## config.mk

```make
export PLATFORM = ihp-sg13g2
export DESIGN_NAME = bch74_serial_decoder
export DESIGN_NICKNAME = d
export VERILOG_FILES = /design/src/rtl/bch74_pkg.sv /design/src/rtl/bch74_syndrome_corrector.sv /design/src/rtl/bch74_serial_decoder.sv
export SDC_FILE = /design/constraint.sdc
export NUM_CORES = 1
export LEC_CHECK = 0
export ABC_AREA = 1
export BUFFER_PORTS_ARGS = -buffer_cell sg13g2_buf_4
export CORE_MARGIN = 20
export CORE_UTILIZATION = 58
export DETAILED_ROUTE_END_ITERATION = 8
export PLACE_DENSITY = 0.84
export SYNTH_ARGS = -nofsm -noshare
export SYNTH_HDL_FRONTEND = slang
export SYNTH_HIERARCHICAL = 1
export SYNTH_SLANG_ARGS = --single-unit
```

## constraint.sdc

```tcl
create_clock -name clk -period 1.8 [get_ports clk]
set_clock_uncertainty 0.05 [all_clocks]
set_input_delay 0.36 -clock clk [delete_from_list [all_inputs] [get_ports clk]]
set_output_delay 0.36 -clock clk [all_outputs]
set_load 0.005 [all_outputs]
```

## src/rtl/bch74_pkg.sv

```systemverilog
// rtl/bch74_pkg.sv - BCH(7,4) code constants, FSM state type and helper functions
//
// Shared by the serial decoder, the syndrome corrector and reference models.
// Bit positions are codeword positions: c[6:3] = data, c[2:0] = parity.

package bch74_pkg;

  localparam int N = 7;
  localparam int K = 4;
  localparam int R = 3;

  // H column {s2,s1,s0} contributed by codeword bit c[p]; index = p.
  localparam logic [N-1:0][R-1:0] H_COL = {
    3'b110,  // c6
    3'b101,  // c5
    3'b011,  // c4
    3'b111,  // c3
    3'b100,  // c2
    3'b010,  // c1
    3'b001   // c0
  };

  typedef enum logic {
    IDLE  = 1'b0,
    SHIFT = 1'b1
  } state_t;

  // Position of the single flipped bit for a nonzero syndrome; 7 means "none".
  function automatic logic [2:0] syn_to_pos(input logic [R-1:0] syn);
    logic [2:0] pos;
    case (syn)
      3'b110:  pos = 3'd6;
      3'b101:  pos = 3'd5;
      3'b011:  pos = 3'd4;
      3'b111:  pos = 3'd3;
      3'b100:  pos = 3'd2;
      3'b010:  pos = 3'd1;
      3'b001:  pos = 3'd0;
      default: pos = 3'd7;
    endcase
    return pos;
  endfunction

  // Full-word syndrome, for parallel users of the corrector.
  function automatic logic [R-1:0] syndrome(input logic [N-1:0] c);
    logic [R-1:0] s;
    s = '0;
    for (int p = 0; p < N; p++) begin
      if (c[p]) s = s ^ H_COL[p];
    end
    return s;
  endfunction

  function automatic logic [N-1:0] encode(input logic [K-1:0] d);
    return {d,
            d[3] ^ d[2] ^ d[0],
            d[3] ^ d[1] ^ d[0],
            d[2] ^ d[1] ^ d[0]};
  endfunction

endpackage

```

## src/rtl/bch74_syndrome_corrector.sv

```systemverilog
// rtl/bch74_syndrome_corrector.sv - combinational BCH(7,4) single-error corrector
//
// Ports:
//   word            in  7  raw received codeword c[6:0]
//   syndrome        in  3  syndrome of word (serial users accumulate it on the fly,
//                          parallel users can take bch74_pkg::syndrome(word))
//   data            out 4  corrected c[6:3]
//   error_detected  out 1  syndrome nonzero
//   error_corrected out 1  a bit was flipped

module bch74_syndrome_corrector
  import bch74_pkg::*;
(
  input  logic [N-1:0] word,
  input  logic [R-1:0] syndrome,
  output logic [K-1:0] data,
  output logic         error_detected,
  output logic         error_corrected
);

  logic [2:0]   pos;
  logic [N-1:0] flip;
  logic [N-1:0] fixed;

  always_comb begin
    pos   = syn_to_pos(syndrome);
    flip  = (syndrome != '0) ? (N'(1) << pos) : '0;
    fixed = word ^ flip;
    data  = fixed[N-1:N-K];
    error_detected  = (syndrome != '0);
    // Every nonzero syndrome names a bit position, so a detection is always a correction.
    error_corrected = (syndrome != '0);
  end

endmodule

```

## src/rtl/bch74_serial_decoder.sv

```systemverilog
// rtl/bch74_serial_decoder.sv - bit-serial BCH(7,4) decoder with one-entry output register
//
// Optional macro BCH74_DECODER_STATS_EN adds saturating stat_* counters.
//
// Ports:
//   clk, rst_n          clock, synchronous active-low reset
//   s_valid/s_bit/s_sof serial input bit, start-of-frame marks codeword bit 0
//   s_ready             serial bit accepted this cycle
//   m_valid/m_ready     decoded word handshake
//   m_data              corrected data c[6:3]
//   m_err_detected      nonzero syndrome for this word
//   m_err_corrected     a bit was flipped for this word
//   stat_frames         (stats) words loaded into the output register
//   stat_corrected      (stats) loaded words with nonzero syndrome
//   stat_aborts         (stats) frames aborted by s_sof mid-frame
//
// Parameter MSB_FIRST: 1 = first serial bit is c[6], 0 = first serial bit is c[0].

module bch74_serial_decoder
  import bch74_pkg::*;
#(
  parameter bit MSB_FIRST = 1'b1
) (
  input  logic         clk,
  input  logic         rst_n,
  input  logic         s_valid,
  input  logic         s_bit,
  input  logic         s_sof,
  output logic         s_ready,
  output logic         m_valid,
  input  logic         m_ready,
  output logic [K-1:0] m_data,
  output logic         m_err_detected,
`ifdef BCH74_DECODER_STATS_EN
  output logic [15:0]  stat_frames,
  output logic [15:0]  stat_corrected,
  output logic [7:0]   stat_aborts,
`endif
  output logic         m_err_corrected
);

  state_t       state_q, state_d;
  logic [2:0]   bit_cnt_q, bit_cnt_d;
  logic [R-1:0] syn_q, syn_d;
  logic [N-1:0] buf_q, buf_d;

  logic         accept;
  logic         restart;
  logic         last_bit;
  logic         load;
  logic [2:0]   idx;
  logic [2:0]   pos;
  logic [N-1:0] base_buf;
  logic [R-1:0] base_syn;
  logic [N-1:0] shifted;
  logic [R-1:0] syn_acc;

  logic [K-1:0] dec_data;
  logic         dec_detected;
  logic         dec_corrected;

  // The 7th bit stalls only when the output register is full and not draining.
  assign last_bit = (state_q == SHIFT) && (bit_cnt_q == 3'd6);
  assign s_ready  = !(last_bit && m_valid && !m_ready);
  assign accept   = s_valid && s_ready;

  // A bit starts a fresh frame when it carries sof (from IDLE, or aborting SHIFT);
  // in that case accumulation starts from an empty buffer and zero syndrome.
  assign restart  = s_sof || (state_q != SHIFT);

  always_comb begin
    idx      = restart ? 3'd0 : bit_cnt_q;
    pos      = MSB_FIRST ? (3'd6 - idx) : idx;
    base_buf = restart ? '0 : buf_q;
    base_syn = restart ? '0 : syn_q;
    shifted  = MSB_FIRST ? {base_buf[N-2:0], s_bit} : {s_bit, base_buf[N-1:1]};
    syn_acc  = s_bit ? (base_syn ^ H_COL[pos]) : base_syn;
  end

  // Fed with the word and syndrome including the bit on the wire, so the result
  // is ready in the same cycle the 7th bit is accepted.
  bch74_syndrome_corrector u_corrector (
    .word            (shifted),
    .syndrome        (syn_acc),
    .data            (dec_data),
    .error_detected  (dec_detected),
    .error_corrected (dec_corrected)
  );

  always_comb begin
    state_d   = state_q;
    bit_cnt_d = bit_cnt_q;
    syn_d     = syn_q;
    buf_d     = buf_q;
    load      = 1'b0;
    case (state_q)
      IDLE: begin
        if (accept && s_sof) begin
          state_d   = SHIFT;
          bit_cnt_d = 3'd1;
          syn_d     = syn_acc;
          buf_d     = shifted;
        end
      end
      SHIFT: begin
        if (accept) begin
          if (s_sof) begin
            bit_cnt_d = 3'd1;
            syn_d     = syn_acc;
            buf_d     = shifted;
          end else if (bit_cnt_q == 3'd6) begin
            load      = 1'b1;
            state_d   = IDLE;
            bit_cnt_d = 3'd0;
            syn_d     = '0;
            buf_d     = shifted;
          end else begin
            bit_cnt_d = bit_cnt_q + 3'd1;
            syn_d     = syn_acc;
            buf_d     = shifted;
          end
        end
      end
      default: state_d = IDLE;
    endcase
  end

  always_ff @(posedge clk) begin
    if (!rst_n) begin
      state_q   <= IDLE;
      bit_cnt_q <= '0;
      syn_q     <= '0;
      buf_q     <= '0;
    end else begin
      state_q   <= state_d;
      bit_cnt_q <= bit_cnt_d;
      syn_q     <= syn_d;
      buf_q     <= buf_d;
    end
  end

  // A load in the same cycle as a drain wins, keeping m_valid high with no bubble.
  always_ff @(posedge clk) begin
    if (!rst_n) begin
      m_valid         <= 1'b0;
      m_data          <= '0;
      m_err_detected  <= 1'b0;
      m_err_corrected <= 1'b0;
    end else if (load) begin
      m_valid         <= 1'b1;
      m_data          <= dec_data;
      m_err_detected  <= dec_detected;
      m_err_corrected <= dec_corrected;
    end else if (m_ready) begin
      m_valid         <= 1'b0;
    end
  end

`ifdef BCH74_DECODER_STATS_EN
  logic abort_frame;
  assign abort_frame = (state_q == SHIFT) && accept && s_sof;

  always_ff @(posedge clk) begin
    if (!rst_n) begin
      stat_frames    <= '0;
      stat_corrected <= '0;
      stat_aborts    <= '0;
    end else begin
      if (load && (stat_frames != '1))
        stat_frames <= stat_frames + 16'd1;
      if (load && dec_detected && (stat_corrected != '1))
        stat_corrected <= stat_corrected + 16'd1;
      if (abort_frame && (stat_aborts != '1))
        stat_aborts <= stat_aborts + 8'd1;
    end
  end
`endif

endmodule

```

==> out/metrics.csv, run 1 <==
metric,value,unit
critical_path_class,reg2reg,
antenna_cells,0,
finalSetupTns,0,ns
arrival,1.51,ns
gp_congestion,0.472,
ys_types,24,
tap-cell-count,0,
ant_nets,0,
hold_start,buf_q[3],
first_global_vias,1071,
layout_worst_path_cycle_share,82.7,%
worstRegToRegCells,12,
post-cts-setup-buffers,0,
drt_iter0_drc,72,
whs,0.256,ns
yosysSeqAreaShare,43.4,%
dp_cells,202,
cts_root_buf,buf_2,
clk_latency,0.19,ns
timing.critical_path.buf_inv,3,
hp-class,reg2reg,
hold_buffers,0,
min_period,1.49,ns
syn_area,2260,µm²
hold_viol,0,
rows,15,
postPlaceCellArea,2550,µm²
crit_slowest_cell,nor2_1,
via_count,1089,
ioPinCount,14,
antenna_found_initial,0,
rsz0062_at_grt,false,
worstPathMaxFanout,7,
grt_max_degree,9,
r2r-end,m_data[2],
ctsResizeCount,0,
ys_ff_latch,20,
pre_cts_ws,0.184,ns
cp_slowest_stage_delay,0.27,ns
worstHoldPathCells,2,
synth_cells,170,
worstSetupEndpointType,flop,
setup.worst_path.start_class,flop,
clock_path_buffers,2,
port_buffers,13,
clkTransAtPathRegs,0.06,ns
cts.sinks,20,
drc,0,
path_cells,inv_1 -> nor2_1 -> inv_1 -> a21oi_1 -> xnor2_1 -> nor2_1 -> nand2_1 -> nor2b_1 -> nand2_1 -> nand2_1 -> inv_1 -> a21oi_1,
min_to,buf_q[3],
slew_violations,0,
setup_viol_count_final,0,
die_x,102,µm
core,3510,µm²
relSlewSlack,87.1,%
finalPower,0.821,mW
post_drt_wl_per_cell,17.0,µm
max_freq,672,MHz
grt_first_pass_wirelength,5960,µm
status,completed,
yosysTopAreaCell,dfrbpq_1,
start_util,64.3,%
syn_area_per_cell,13.3,µm²
maxCapViolCount,0,
area_growth,15.0,%
reg2reg_from,bit_cnt_q[0],
drive_above_1_share,17.4,%
synth_top_area_share,43.4,%
ff2ff_setup_slack,0.31,ns
vias_per_cell,5.26,
post-route-cell-area,2600,µm²
tightest_slew,0.325,ns
wl,3530,µm
final_core_util,74.0,%
synthTopCellsByCount,"37 x nand2_1, 23 x a21oi_1, 20 x dfrbpq_1, 20 x inv_1, 13 x nand3_1",
instances_no_fill,207,
drv_fanout,0,
synth_warnings,4,
cp_top_family,simple AND/OR/NAND/NOR gates,
peakVddDrop,0.00272,V
synth.most_common_cell,nand2_1,
cts-buffers-inserted,5,
power.leakage,69.1,nW
track_usage,5.04,%
htreeDepth,2,
nFillCells,166,
cts_tree,done,
synth_area_leaders,"dfrbpq_1 43%, nand2_1 12%, a21oi_1 9.2%",
synth_ff_type,dfrbpq_1,
die_h,102,µm
firstDrtPassIters,4,
cp.required,1.82,ns
p_per_area,316,nW/µm²
overflow,0,
finalWorstSetupSlack,0.311,ns
dieArea,10500,µm²
hpwl,2900,µm
nets,215,
==> per-layer routing <==
metal   up-vias  track usage (%)  routed length (µm)  share of wire (%)
Metal1      605                -                   -                  -
Metal2      448             13.1                1840                 52
Metal3       36             7.76                1550                 44
Metal4        0                0                 140                4.0
Metal5        -                0                   0                  0
==> layout by cell type (no fill, tap or decap) <==
cell type,netlist,final
inv_4,3,3
nand3_1,13,13
dfrbpq_1,20,20
inv_1,20,20
buf_2,0,5
buf_4,0,13
nor2_1,4,4
nor2_2,4,4
tiehi,1,20
nor4_1,1,1
nor2b_2,1,1
and3_1,1,1
buf_1,3,5
nand2b_2,1,1
nand2_1,37,37
nor2b_1,10,10
o21ai_1,9,9
nand2_2,6,6
xor2_1,1,1
a21oi_1,23,23
xnor2_1,1,1
and2_1,2,2
inv_2,3,3
nor3_1,3,3
nand2b_1,1,1
==> state kept, by name, indices dropped and copies added (netlist names) <==
signal / flops
bit_cnt_q: 3
buf_q: 6
m_data: 4
m_err_corrected: 1
m_err_detected: 1
m_valid: 1
state_q: 1
syn_q: 3
==> cell type report <==
cell class	count	area (µm²)	area share [%]
Sequential cell	20	980	37.7
Inverter	26	163	6.28
Timing Repair Buffer	18	225	8.66
Tie cell	20	145	5.59
Multi-Input combinational cell	118	1040	40.0
Clock buffer	5	45.4	1.75
==> power breakdown <==
part | internal, mW | switching [mW] | total, mW
logic | 0.0223 | 0.0405 | 0.0628
clock network | 0.0552 | 0.0904 | 0.146
registers | 0.608 | 0.00439 | 0.612
==> worst max path at each step <==
| stage | to | startpoint | cells past startpoint |
|---|---|---|---|
| 6_report | m_data[2] | bit_cnt_q[0] | 12 |
| 4_1_cts | m_data[2] | bit_cnt_q[0] | 12 |
| 2_1_floorplan | m_data[1] | s_sof | 11 |
| 5_1_grt | m_data[2] | bit_cnt_q[0] | 12 |
| 3_3_place_gp | m_data[2] | s_sof | 11 |
| 3_5_place_dp | m_data[2] | s_sof | 11 |
==> tightest hold or removal path, delay by kind of cell (launching register included) <==
family / cells / cell delay [ns]
compound gates: 1 / 0.05
simple gates: 1 / 0.04
flops: 1 / 0.19
==> cell families (layout without fill, tap and decap cells) <==
group | Yosys count | after routing | share of synthesized area, %
buffers and inverters | 31 | 49 | 10.3
AOI/OAI and AO/OA | 32 | 32 | 12.9
DFF | 20 | 20 | 43.4
and+or+nand+nor | 84 | 84 | 31.9
other | 1 | 20 | 0.321
xor gates and xnor gates | 2 | 2 | 1.29
Note: power is estimated with default switching activity, not from simulation.
==> run 2, diff against run 1 <==
Settings changed: ABC_AREA 1 to 0, CORE_AREA set to 20 20 83 86, CORE_MARGIN 20 to not set, CORE_UTILIZATION 58 to not set, DIE_AREA set to 0 0 103 106, PLACE_DENSITY 0.84 to 0.83.
Clock period 1.8 ns to 1.4 ns, I/O delays scaled along.
==> out/metrics.csv, run 2 <==
metric,value,unit,change
cp_slowest_stage_delay,0.24,ns,-0.03 ns
ioPinCount,14,,unchanged
timing.critical_path.buf_inv,0,,-3
worstPathMaxFanout,8,,+1
hold_buffers,0,,unchanged
post_drt_wl_per_cell,19.4,µm,+14%
finalPower,1.06,mW,+29%
maxCapViolCount,0,,unchanged
ant_nets,0,,unchanged
worstSetupEndpointType,flop,,
clock_path_buffers,2,,unchanged
critical_path_class,reg2reg,,
gp_congestion,0.492,,+4.2%
dp_cells,178,,-12%
cp_common_cell,nand2_1,,
arrival,1.38,ns,-0.13 ns
dr_wl_metal4,158,µm,+13%
peakVddDrop,0.00349,V,+28%
tightest_slew,0.241,ns,-0.0833 ns
rsz0062_at_grt,true,,
port_buffers,13,,unchanged
start_util,58.2,%,-6.2 points
largest_reg_flops,6,,unchanged
tap-cell-count,0,,unchanged
syn_area_per_cell,15.8,µm²,+19%
core,3770,µm²,+7.5%
antenna_found_initial,0,,unchanged
largest_register,buf_q,,
firstDrtPassIters,4,,unchanged
top_regs,"buf_q: 6 flops, m_data: 4 flops",,
path_cells,nor2b_2 -> nand2_1 -> o21ai_1 -> nand3_1 -> xnor2_1 -> nand2_1 -> a21oi_1,,
drt_iter0_drc,85,,+18%
syn_area,2200,µm²,-2.8%
nFillCells,189,,+14%
via_count,1101,,+1.1%
grt_max_degree,9,,unchanged
cp_top_family,simple AND/OR/NAND/NOR gates,,
htreeDepth,2,,unchanged
max_freq,736,MHz,+9.6%
cp.required,1.42,ns,-0.40 ns
track_usage,5.14,%,+0.10 points
cts_tree,done,,
cts_root_buf,buf_2,,
area_growth,20.8,%,
synth_warnings,4,,unchanged
first_global_vias,1072,,+0.093%
relSlewSlack,90.4,%,+3.3 points
dieArea,10900,µm²,+4.1%
drt-metal2-wl,1970,µm,+7.1%
cts.sinks,20,,unchanged
crit_slowest_cell,dfrbpq_1,,
layout_worst_path_cycle_share,97.0,%,+14 points
status,completed,,
hold_viol,0,,unchanged
setup.worst_path.start_class,flop,,
instances_no_fill,193,,-6.8%
antenna_cells,0,,unchanged
synth_cells,139,,-18%
wl_metal3,1620,µm,+4.6%
setup_viol_count_final,0,,unchanged
final_core_util,70.3,%,-3.7 points
rows,16,,+1
overflow,0,,unchanged
drive_above_1_share,20.2,%,+2.8 points
grt_first_pass_wirelength,6210,µm,+4.2%
hpwl,2820,µm,-2.8%
wl,3750,µm,+6.2%
hp-class,in2reg,,
die_h,106,µm,+3.5%
p_per_area,400,nW/µm²,+27%
drv_fanout,0,,unchanged
min_period,1.36,ns,-0.131 ns
clkTransAtPathRegs,0.06,ns,about the same
vias_per_cell,5.70,,+8.4%
die_x,103,µm,+0.58%
drc,0,,unchanged
cts-buffers-inserted,5,,unchanged
nets,201,,-6.5%
clk_latency,0.19,ns,about the same
power.leakage,81.9,nW,+18%
slew_violations,0,,unchanged
layout_commonest_cell,tiehi,,
final_cell_mix,"20 x tiehi, 19 x buf_1, 17 x dfrbpq_1",,
==> run 2: timing repair <==
| action | in CTS | in global routing |
|---|---|---|
| setup endpoints to repair | 3 | 7 |
| setup buffers | 3 | 7 |
| endpoints found under the hold margin | 0 | 0 |
| gates resized for setup | 1 | 8 |
| pin swaps | 1 | 4 |
==> run 2: stage by stage <==
stage          hold WS, ns  worst slack [ns]  TNS, ns  instance area (µm²)
2_1_floorplan        0.228             0.128        0                 2330
3_3_place_gp         0.241            0.0843        0                 2510
3_5_place_dp         0.250            0.0189        0                 2510
4_1_cts              0.192           0.00630        0                 2580
5_1_grt              0.182            -0.104   -0.401                 2650
6_report             0.201            0.0415        0                 2650
==> run 2: cell type report <==
class / instances / area, µm² / area share [%]
clock buffers: 5 / 45.4 / 1.71
inverters: 5 / 27.2 / 1.03
multi-input cells: 106 / 1080 / 40.6
flip-flops and latches: 20 / 985 / 37.1
tie cells: 20 / 145 / 5.47
repair buffers: 37 / 372 / 14.0
==> run 2: path summary, 6_finish.rpt <==
check / cells past startpoint / startpoint / slack (ns) / endpoint
hold reg to reg: 2 / m_data[1] / 0.26 / m_data[1]
setup reg to reg: 7 / state_q / 0.04 / m_data[0]
hold / removal: 3 / rst_n / 0.20 / m_valid
setup / recovery: 7 / state_q / 0.04 / m_data[0]
==> run 2: where the power goes <==
part / internal, mW / switching (mW)
clock: 0.0710 / 0.116
combinational: 0.0360 / 0.0496
sequential: 0.781 / 0.00710
==> run 2: worst min-delay path: stages <==
cell and delay (ns):
buf_4 0.07, o21ai_1 0.04, inv_1 0.03
==> run 2: metal layers <==
metal	vias up	global-route usage (%)	share of wire, %
Metal1	577	-	-
Metal2	491	14.3	52
Metal3	33	7.37	43
Metal4	0	0	4.2
Metal5	-	0	0
==> run 3, diff against run 2 <==
--- a/config.mk
+++ b/config.mk
@@ -9,6 +9,6 @@
 export BUFFER_PORTS_ARGS = -buffer_cell sg13g2_buf_4
-export CORE_AREA = 20 20 83 86
+export CORE_MARGIN = 20
+export CORE_UTILIZATION = 53
 export DETAILED_ROUTE_END_ITERATION = 8
-export DIE_AREA = 0 0 103 106
-export PLACE_DENSITY = 0.83
+export PLACE_DENSITY = 0.81
 export SYNTH_ARGS = -nofsm -noshare
==> constraint.sdc (replaced) <==
create_clock -name clk -period 1.2 [get_ports clk]
set_clock_uncertainty 0.05 [all_clocks]
set_input_delay 0.24 -clock clk [delete_from_list [all_inputs] [get_ports clk]]
set_output_delay 0.24 -clock clk [all_outputs]
set_load 0.05 [all_outputs]
==> out/metrics.csv, run 3 (same netlist as run 2, synthesis figures left out) <==
metric,value,unit,change
drive_above_1_share,24.3,%,+4.1 points
finalWorstSetupSlack,-0.240,ns,-0.282 ns
drv_fanout,0,,unchanged
layout_worst_path_cycle_share,120,%,+23 points
final_cell_mix,"31 x buf_1, 20 x tiehi, 18 x dfrbpq_1",,
post_drt_wl_per_cell,20.2,µm,+3.8%
maxCapViolCount,0,,unchanged
peakVddDrop,0.00512,V,+46%
arrival,1.47,ns,+0.09 ns
rsz0062_at_grt,true,,
clk_latency,0.20,ns,about the same
via_count,1200,,+9.0%
worstPathMaxFanout,6,,-2
cp_slowest_stage_delay,0.28,ns,+0.04 ns
cts_tree,done,,
track_usage,5.65,%,+0.50 points
setup.worst_path.start_class,flop,,
dp_cells,195,,+9.6%
ioPinCount,14,,unchanged
worstSetupEndpointType,flop,,
drt_iter0_drc,123,,+45%
hold_viol,0,,unchanged
hpwl,2920,µm,+3.7%
status,"finished, violations left",,
cts_root_buf,buf_2,,
max_freq,694,MHz,-5.7%
wl,4310,µm,+15%
ant_nets,0,,unchanged
nets,222,,+10%
grt_first_pass_wirelength,6660,µm,+7.2%
hold_buffers,0,,unchanged
reg2reg_from,bit_cnt_q[1],,
gp_congestion,0.490,,-0.53%
setup_viol_count_final,20,,+20
drc,0,,unchanged
area_growth,32.1,%,
top_regs,"buf_q: 6 flops, m_data: 4 flops",,
first_global_vias,1117,,+4.2%
relSlewSlack,89.4,%,-1.0 points
die_h,104,µm,-1.5%
cp-startpoint,bit_cnt_q[1],,
start_util,56.9,%,-1.3 points
power.leakage,75.6,nW,-7.7%
min_period,1.44,ns,+0.0819 ns
firstDrtPassIters,4,,unchanged
path_cells,buf_2 -> nand2b_1 -> a21oi_1 -> mux2_1 -> nand3b_1 -> xnor2_1 -> nand2_1 -> a21oi_2,,
overflow,0,,unchanged
largest_register,buf_q,,
p_per_area,439,nW/µm²,+9.7%
finalPower,1.27,mW,+20%
clkTransAtPathRegs,0.07,ns,about the same
die_x,104,µm,+1.3%
port_buffers,13,,unchanged
largest_reg_flops,6,,unchanged
htreeDepth,2,,unchanged
slew_violations,0,,unchanged
rows,16,,unchanged
antenna_cells,0,,unchanged
grt_max_degree,9,,unchanged
tightest_slew,0.267,ns,+0.0254 ns
pre_cts_ws,-0.164,ns,-0.183 ns
vias_per_cell,5.61,,-1.7%
cts-buffers-inserted,5,,unchanged
critical_path_class,reg2reg,,
crit_slowest_cell,dfrbpq_1,,
cts.sinks,20,,unchanged
layout_commonest_cell,buf_1,,
cp.required,1.23,ns,-0.19 ns
antenna_found_initial,0,,unchanged
clock_path_buffers,2,,unchanged
core,3860,µm²,+2.3%
hp-class,in2reg,,
tap-cell-count,0,,unchanged
hold_start,rst_n,,
dieArea,10900,µm²,-0.25%
instances_no_fill,214,,+11%
violations,setup timing,,
run 3: cell count changes in the layout (fill, tap and decap cells not counted), sizes merged:
cell,change
buf,+21
run 3: power by group:
part           total [mW]  internal (mW)  switching (mW)
logic               0.130         0.0601          0.0694
clock network       0.227         0.0831           0.144
registers           0.915          0.909         0.00585
run 3: layout make-up:
type                    count  area, µm²
multi-input cells         106       1100
flip-flops and latches     20        983
fillers                   189        962
repair buffers             58        599
tie cells                  20        145
clock buffers               5       45.4
inverters                   5       27.2
run 3: repair_timing:
| action | 4_1_cts | 5_1_grt |
|---|---|---|
| setup buffers | 9 | 6 |
| pin swaps | 23 | 13 |
| setup endpoints to repair | 15 | 21 |
| gates resized for setup | 13 | 8 |
run 3: critical path: cells and delay by family (launching register included):
family / cells / cell delay (ns)
AND/OR/NAND/NOR: 3 / 0.33
flip-flops: 1 / 0.28
multiplexers: 1 / 0.24
AO/OA/AOI/OAI: 2 / 0.16
buffers and inverters: 1 / 0.14
XOR/XNOR: 1 / 0.12
run 3: routing by layer:
| layer | global-route usage, % | vias up | share of wire (%) | wire length [µm] |
|---|---|---|---|---|
| Metal5 | 0 | - | 0 | 0 |
| Metal4 | 0 | 0 | 5.4 | 235 |
| Metal3 | 7.47 | 47 | 39 | 1680 |
| Metal2 | 16.3 | 525 | 56 | 2400 |
| Metal1 | - | 628 | - | - |
run 3: worst paths after layout:
check             slack [ns]   endpoint  depth (start not counted)
setup / recovery       -0.24  m_data[3]                          8
hold / removal          0.15    m_valid                          3
setup reg to reg       -0.24  m_data[3]                          8
hold reg to reg         0.26   buf_q[0]                          2
run 3: metrics by stage:
stage / hold slack (ns) / setup TNS [ns] / area (µm²) / util (%)
5_1_grt: 0.140 / -4.01 / 2900 / 75.1
6_report: 0.155 / -2.21 / 2900 / 75.1
2_1_floorplan: 0.228 / -0.264 / 2330 / -
3_3_place_gp: 0.242 / -0.861 / 2640 / 68.4
4_1_cts: 0.154 / -1.13 / 2800 / 72.6
3_5_place_dp: 0.250 / -1.13 / 2640 / 68.4
